--- src/rtl/matrix_pkg.sv ---
// rtl/matrix_pkg.sv - shared types and constants for the 4x4 matrix loader
package matrix_pkg;

  localparam int W_DEFAULT = 12;
  localparam int FXP_MUL   = 1024;

  typedef enum logic [1:0] {
    EMPTY,
    FULL,
    LOCKED
  } bank_state_e;

  typedef enum logic [1:0] {
    P_IDLE,
    P_PRESENT,
    P_WAIT_BUSY,
    P_WAIT_IDLE
  } pres_state_e;

  // Indexed [column][row]; column 0 drives the xC1 port.
  typedef logic [3:0][3:0][W_DEFAULT-1:0] mat4_t;

endpackage

--- src/rtl/matrix_4x4_loader_if.sv ---
// rtl/matrix_4x4_loader_if.sv - stream input and parallel operand bus of the matrix loader
interface matrix_4x4_loader_if #(
  parameter int W = 12
);

  logic                s_valid;
  logic [W-1:0]        s_data;
  logic                s_last;
  logic                s_ready;
  logic                valid_out;
  logic                ready_in;
  logic                frame_err;
  logic [3:0][W-1:0]   aC1, aC2, aC3, aC4;
  logic [3:0][W-1:0]   bC1, bC2, bC3, bC4;

  modport slave (
    input  s_valid, s_data, s_last, ready_in,
    output s_ready, valid_out, frame_err,
    output aC1, aC2, aC3, aC4, bC1, bC2, bC3, bC4
  );

  modport master (
    output s_valid, s_data, s_last, ready_in,
    input  s_ready, valid_out, frame_err,
    input  aC1, aC2, aC3, aC4, bC1, bC2, bC3, bC4
  );

endinterface

--- src/rtl/matrix_bank.sv ---
// rtl/matrix_bank.sv - 32-word operand bank; word k lands in matrix k[4], column k[3:2], row k[1:0]
module matrix_bank
  import matrix_pkg::*;
(
  input  logic                 clk,
  input  logic                 rst,
  input  logic                 we_i,
  input  logic [4:0]           idx_i,
  input  logic [W_DEFAULT-1:0] data_i,
  output mat4_t                a_o,
  output mat4_t                b_o
);

  logic [31:0][W_DEFAULT-1:0] mem_q;

  always_ff @(posedge clk or posedge rst) begin
    if (rst) begin
      mem_q <= '0;
    end else if (we_i) begin
      mem_q[idx_i] <= data_i;
    end
  end

  // Packed layout of mat4_t matches the column-major word order directly.
  assign a_o = mem_q[15:0];
  assign b_o = mem_q[31:16];

endmodule

--- src/rtl/matrix_4x4_loader.sv ---
// rtl/matrix_4x4_loader.sv - ping-pong stream-to-parallel loader feeding the 4x4 multiply stage
module matrix_4x4_loader
  import matrix_pkg::*;
#(
  parameter int W = W_DEFAULT
) (
  input logic                  clk,
  input logic                  rst,
  matrix_4x4_loader_if.slave   bus_io
);

  bank_state_e bank_q [2];
  pres_state_e pstate_q;
  logic        fill_sel_q;
  logic        pres_sel_q;
  logic [4:0]  cnt_q;
  logic        valid_out_q;
  logic        frame_err_q;

  logic        s_ready;
  logic        wr_en;
  logic [W-1:0] wr_data;
  mat4_t       a_mat [2];
  mat4_t       b_mat [2];

  assign s_ready = (bank_q[fill_sel_q] == EMPTY);
  assign wr_en   = bus_io.s_valid && s_ready;
  assign wr_data = bus_io.s_data;

  for (genvar i = 0; i < 2; i++) begin : g_bank
    matrix_bank u_bank (
      .clk    (clk),
      .rst    (rst),
      .we_i   (wr_en && (fill_sel_q == 1'(i))),
      .idx_i  (cnt_q),
      .data_i (wr_data),
      .a_o    (a_mat[i]),
      .b_o    (b_mat[i])
    );
  end

  always_ff @(posedge clk or posedge rst) begin
    if (rst) begin
      bank_q[0]   <= EMPTY;
      bank_q[1]   <= EMPTY;
      pstate_q    <= P_IDLE;
      fill_sel_q  <= 1'b0;
      pres_sel_q  <= 1'b0;
      cnt_q       <= 5'd0;
      valid_out_q <= 1'b0;
      frame_err_q <= 1'b0;
    end else begin
      frame_err_q <= 1'b0;

      // A bad frame leaves the bank EMPTY; its stale words get overwritten by the next frame.
      if (wr_en) begin
        if (bus_io.s_last != (cnt_q == 5'd31)) begin
          frame_err_q <= 1'b1;
          cnt_q       <= 5'd0;
        end else if (bus_io.s_last) begin
          bank_q[fill_sel_q] <= FULL;
          cnt_q              <= 5'd0;
          fill_sel_q         <= ~fill_sel_q;
        end else begin
          cnt_q <= cnt_q + 5'd1;
        end
      end

      // Fill only touches an EMPTY bank and the presenter only FULL/LOCKED ones, so writes never collide.
      case (pstate_q)
        P_IDLE: begin
          if (bank_q[pres_sel_q] == FULL) begin
            valid_out_q <= 1'b1;
            pstate_q    <= P_PRESENT;
          end
        end
        P_PRESENT: begin
          if (bus_io.ready_in) begin
            bank_q[pres_sel_q] <= LOCKED;
            valid_out_q        <= 1'b0;
            pstate_q           <= P_WAIT_BUSY;
          end
        end
        P_WAIT_BUSY: begin
          if (!bus_io.ready_in) begin
            pstate_q <= P_WAIT_IDLE;
          end
        end
        P_WAIT_IDLE: begin
          if (bus_io.ready_in) begin
            bank_q[pres_sel_q] <= EMPTY;
            pres_sel_q         <= ~pres_sel_q;
            pstate_q           <= P_IDLE;
          end
        end
        default: pstate_q <= P_IDLE;
      endcase
    end
  end

  assign bus_io.s_ready   = s_ready;
  assign bus_io.valid_out = valid_out_q;
  assign bus_io.frame_err = frame_err_q;

  assign bus_io.aC1 = a_mat[pres_sel_q][0];
  assign bus_io.aC2 = a_mat[pres_sel_q][1];
  assign bus_io.aC3 = a_mat[pres_sel_q][2];
  assign bus_io.aC4 = a_mat[pres_sel_q][3];
  assign bus_io.bC1 = b_mat[pres_sel_q][0];
  assign bus_io.bC2 = b_mat[pres_sel_q][1];
  assign bus_io.bC3 = b_mat[pres_sel_q][2];
  assign bus_io.bC4 = b_mat[pres_sel_q][3];

endmodule

--- src/flat_wrapper.sv ---
// flat-port wrapper written by rule: the top's interface ports become plain ports
module matrix_4x4_loader_flat import matrix_pkg::*;
#(
  parameter int W = W_DEFAULT
)
  (clk, rst, bus_io_s_valid, bus_io_s_data, bus_io_s_last, bus_io_ready_in, bus_io_s_ready, bus_io_valid_out, bus_io_frame_err, bus_io_aC1, bus_io_aC2, bus_io_aC3, bus_io_aC4, bus_io_bC1, bus_io_bC2, bus_io_bC3, bus_io_bC4);
  matrix_4x4_loader_if #(.W(W)) bus_io_i ();
  input logic clk;
  input logic rst;
  input wire logic [$bits(bus_io_i.s_valid)-1:0] bus_io_s_valid;
  input wire logic [$bits(bus_io_i.s_data)-1:0] bus_io_s_data;
  input wire logic [$bits(bus_io_i.s_last)-1:0] bus_io_s_last;
  input wire logic [$bits(bus_io_i.ready_in)-1:0] bus_io_ready_in;
  output wire logic [$bits(bus_io_i.s_ready)-1:0] bus_io_s_ready;
  output wire logic [$bits(bus_io_i.valid_out)-1:0] bus_io_valid_out;
  output wire logic [$bits(bus_io_i.frame_err)-1:0] bus_io_frame_err;
  output wire logic [$bits(bus_io_i.aC1)-1:0] bus_io_aC1;
  output wire logic [$bits(bus_io_i.aC2)-1:0] bus_io_aC2;
  output wire logic [$bits(bus_io_i.aC3)-1:0] bus_io_aC3;
  output wire logic [$bits(bus_io_i.aC4)-1:0] bus_io_aC4;
  output wire logic [$bits(bus_io_i.bC1)-1:0] bus_io_bC1;
  output wire logic [$bits(bus_io_i.bC2)-1:0] bus_io_bC2;
  output wire logic [$bits(bus_io_i.bC3)-1:0] bus_io_bC3;
  output wire logic [$bits(bus_io_i.bC4)-1:0] bus_io_bC4;
  assign bus_io_i.s_valid = bus_io_s_valid;
  assign bus_io_i.s_data = bus_io_s_data;
  assign bus_io_i.s_last = bus_io_s_last;
  assign bus_io_i.ready_in = bus_io_ready_in;
  assign bus_io_s_ready = bus_io_i.s_ready;
  assign bus_io_valid_out = bus_io_i.valid_out;
  assign bus_io_frame_err = bus_io_i.frame_err;
  assign bus_io_aC1 = bus_io_i.aC1;
  assign bus_io_aC2 = bus_io_i.aC2;
  assign bus_io_aC3 = bus_io_i.aC3;
  assign bus_io_aC4 = bus_io_i.aC4;
  assign bus_io_bC1 = bus_io_i.bC1;
  assign bus_io_bC2 = bus_io_i.bC2;
  assign bus_io_bC3 = bus_io_i.bC3;
  assign bus_io_bC4 = bus_io_i.bC4;
  matrix_4x4_loader #(.W(W)) u_core (.clk(clk), .rst(rst), .bus_io(bus_io_i));
endmodule
--- config.mk ---
export PLATFORM = ihp-sg13g2
export DESIGN_NAME = matrix_4x4_loader_flat
export DESIGN_NICKNAME = d
export VERILOG_FILES = /design/src/rtl/matrix_pkg.sv /design/src/rtl/matrix_4x4_loader_if.sv /design/src/rtl/matrix_bank.sv /design/src/rtl/matrix_4x4_loader.sv /design/src/flat_wrapper.sv
export SDC_FILE = /design/constraint.sdc
export NUM_CORES = 1
export LEC_CHECK = 0
export BUFFER_PORTS_ARGS = -buffer_cell sg13g2_buf_4
export CAP_MARGIN = 40
export CORE_AREA = 18 18 338 405
export DETAILED_ROUTE_END_ITERATION = 8
export DIE_AREA = 0 0 356 423
export HOLD_SLACK_MARGIN = 0.02
export PLACE_DENSITY = 0.81
export SLEW_MARGIN = 15
export SYNTH_ARGS = -nofsm -noshare
export SYNTH_HDL_FRONTEND = slang
export SYNTH_HIERARCHICAL = 1
export SYNTH_SLANG_ARGS = --single-unit
--- constraint.sdc ---
create_clock -name clk -period 6.4 [get_ports clk]
set_input_delay 0.32 -clock clk [delete_from_list [all_inputs] [get_ports clk]]
set_output_delay 0.32 -clock clk [all_outputs]
set_load 0.005 [all_outputs]
==> flow_summary.yaml <==
status:
  status: "finished with violations"
  violations: "fanout limit"
pwr:
  seqPwrFrac_pct: 53.1
  p_sw_w: 0.00250
  p_comb_share_pct: 14.9
  power_frac_clock_pct: 32.0
  power_w: 0.0137
  p_leak_nw: 3680
  swShare_pct: 18.2
  internal_power_w: 0.0112
  ir_drop_uv: 2790
  power.density_nw_per_um2: 181
die:
  io_pins: 404
  dieHeight_um: 423
  die-area_um2: 151000
  initial_core_util_pct: 52.3
  coreArea_um2: 123000
  die_w_um: 356
  num_rows: 102
  taps: 0
worst_hold_path:
  worstHoldEndpoint: "u_core/g_bank[1].u_bank/a_o[23]"
  min_path_type: "input pin to register"
  whs_path_depth: 2
  hp-start: "bus_io_s_data[11]"
global_routing:
  grt_pass1_wl_mm: 198
  global_route.usage.metal2_pct: 27.3
  grt_antenna_before_repair: 0
  grtUsagemetal4_pct: 0.129
  grt_busiest_layer: "Metal2"
  grt_pass1_vias: 23400
  grt_util_metal3_pct: 19.6
  grtUsageTotal_pct: 11.6
  grt.overflow.total: 0
  grt_max_degree: 17
cells_and_area:
  syn2layout_area_growth_pct: 17.2
  drive_gt1_share_pct: 19.7
  fin_cells: 3008
  n_fill_cell: 5390
  antenna_cells: 0
  multi_input_area_um2: 22700
  final_nets: 3012
  ff_latch_area_um2: 38400
critical_path:
  worstPathArrival_ns: 2.59
  r2r-end: "u_core/g_bank[1].u_bank/a_o[187]"
  cp.required_ns: 6.08
  ff2ff_path_depth: 6
  worstPathMaxFanout: 8
  critical-path-slowest-cell: "buf_1"
  crit_path_start_kind: "register"
  startpoint: "u_core/pres_sel_q"
  crit_path_frequent_cell: "buf_1"
  path_cells: "buf_1, buf_1, buf_1, buf_1, buf_1, buf_1, buf_1, mux2_1, buf_4"
  path_class: "register to output port"
  rr_startpoint: "u_core/fill_sel_q"
  regToRegSetupSlack_ns: 4.23
  critPathCaptureType: "output port"
  max_stage_delay_ns: 0.26
synthesis:
  ys_ff_latch: 783
  synth_top_area_share_pct: 59.5
  yosysTopAreaCell: "dfrbpq_1"
  ys_seq_area_share_pct: 59.5
  synth_warnings: 6
  synth_area_per_cell_um2: 27.4
  synth_nets: 2373
  synthCells: 2356
  ys_types: 33
  synth_area_leaders: "dfrbpq_1 60%, mux2_1 32%, buf_8 1.8%"
  synth_area_um2: 64500
clock_network:
  cts-buffers-inserted: 115
  clockBufferDepth: 3
  tritoncts: "built"
  cts.sinks: 783
  cts_setup_buffers: 0
  cts.reportedPaths.clkPinSlew_ns: 0.03
  cts.hold.buffers_added: 0
  clk_latency_ns: 0.36
  cts_resized: 0
  cts_htree_levels: 4
  cts-root-buf: "buf_16"
sta:
  hold_viol: 0
  drv_fanout: 1
  finalMaxSlewViolations: 0
  finalSetupViolCount: 0
  max_freq_ghz: 0.344
  fin_crit_ns: 2.91
  tightest_slew_ns: 0.859
  period_share_pct: 45.4
  rsz0062_at_grt: "false"
  relSlewSlack_pct: 65.7
  finClkSkew_ns: 0.0242
  fin_tns_setup_ns: 0
routing:
  wl_per_cell_um: 45.1
  vias: 20900
  wl_mm: 136
  antenna_left: 0
  drt_iter0_drc: 1062
  first_pass_iters: 4
  vias_per_cell: 6.95
  drc_errors: 0
placed_design:
  dp_hpwl_mm: 104
  io_buffers: 403
  gp_congestion: 0.567
  dp.cells: 2878
flow_run:
  drv_cap: 0
state kept, by name, summed over array words and instances (netlist names):
register / flops
u_core/g_bank.u_bank/a_o: 384
u_core/bank_q: 4
u_core/fill_sel_q: 1
u_core/cnt_q: 5
u_core/pstate_q: 2
u_core/pres_sel_q: 1
u_core/g_bank.u_bank/b_o: 384
u_core/bus_io.valid_out: 1
u_core/bus_io.frame_err: 1
placed cells by master, fill, tap and decap left out:
master / count
buf_16: 129
nand2b_1: 8
a21o_1: 2
xor2_1: 1
nor2b_2: 8
nand2b_2: 6
mux2_2: 4
mux2_1: 1151
nor2_1: 5
nor4_2: 6
inv_1: 4
o21ai_1: 10
or4_1: 3
buf_1: 383
and3_2: 1
xnor2_1: 3
nand2_1: 9
inv_2: 2
nor2_2: 11
nor2b_1: 5
nand3b_1: 3
dfrbpq_1: 783
and2_1: 5
or2_1: 2
a21oi_1: 3
nand3_1: 22
nor3_2: 22
and4_1: 1
a22oi_1: 1
buf_4: 403
nand2_2: 2
nand4_1: 10
metrics by stage:
step | setup slack (ns) | hold WS, ns | area, µm² | utilization, %
5_1_grt | 3.24 | 0.108 | 75600 | 61.3
2_1_floorplan | 2.62 | 0.271 | 64500 | -
4_1_cts | 3.43 | 0.121 | 75600 | 61.3
3_3_place_gp | 3.97 | 0.284 | 69700 | 56.6
3_5_place_dp | 3.85 | 0.295 | 69700 | 56.6
6_report | 3.49 | 0.185 | 75600 | 61.3
worst max-delay path by stage:
stage,slack [ns],end,cells past startpoint
floorplan,2.62,u_core/g_bank[0].u_bank/a_o[0],1
global placement,3.97,bus_io_bC4[3],9
detailed placement,3.85,bus_io_bC4[3],9
CTS,3.43,bus_io_bC4[3],9
global route,3.24,bus_io_bC4[10],9
finish,3.49,bus_io_bC4[10],9
metal layers:
| metal | wire length [µm] | vias to the layer above | part of all wire, % |
|---|---|---|---|
| Metal5 | 5 | - | 0.0037 |
| Metal4 | 1730 | 4 | 1.3 |
| Metal1 | - | 10300 | - |
| Metal2 | 69700 | 10400 | 51 |
| Metal3 | 64200 | 235 | 47 |
Yosys cell counts, drive strengths merged:
master	number
a21o	2
a21oi	3
a22oi	1
and2	5
and3	1
and4	1
buf	264
dfrbpq	783
inv	5
mux2	1155
nand2	11
nand2b	14
nand3	22
nand3b	3
nand4	10
nor2	16
nor2b	13
nor3	22
nor4	6
o21ai	10
or2	2
or4	3
xnor2	3
xor2	1
logic make-up after synthesis:
family                 share of synthesized area (%)
multiplexers                                    32.5
flip-flops                                      59.5
buffers and inverters                           5.29
AND/OR/NAND/NOR                                 2.36
AO/OA/AOI/OAI                                  0.239
XOR/XNOR                                      0.0901
power groups by stage:
stage | sequential (W) | combinational [W] | clock (W)
after floorplan | 0.00734 | 0.00151 | 0
after global routing | 0.00731 | 0.00216 | 0.00455
after global placement | 0.00732 | 0.00199 | 0
after CTS | 0.00728 | 0.00205 | 0.00438
final | 0.00729 | 0.00204 | 0.00439
after detailed placement | 0.00733 | 0.00203 | 0
layout make-up:
cell class,instances,area share [%]
clock buffers,129,7.74
clock inverters,1,0.00720
inverters,5,0.0408
multi-input cells,1304,30.0
flip-flops and latches,783,50.8
repair buffers,786,11.4
critical path, delay by kind of cell, from the launching register on:
kind | cells | cell delay [ns]
multiplexers | 1 | 0.21
buffers and inverters | 8 | 1.78
flip-flops | 1 | 0.24
No activity file was read; power rests on OpenSTA's default activity.
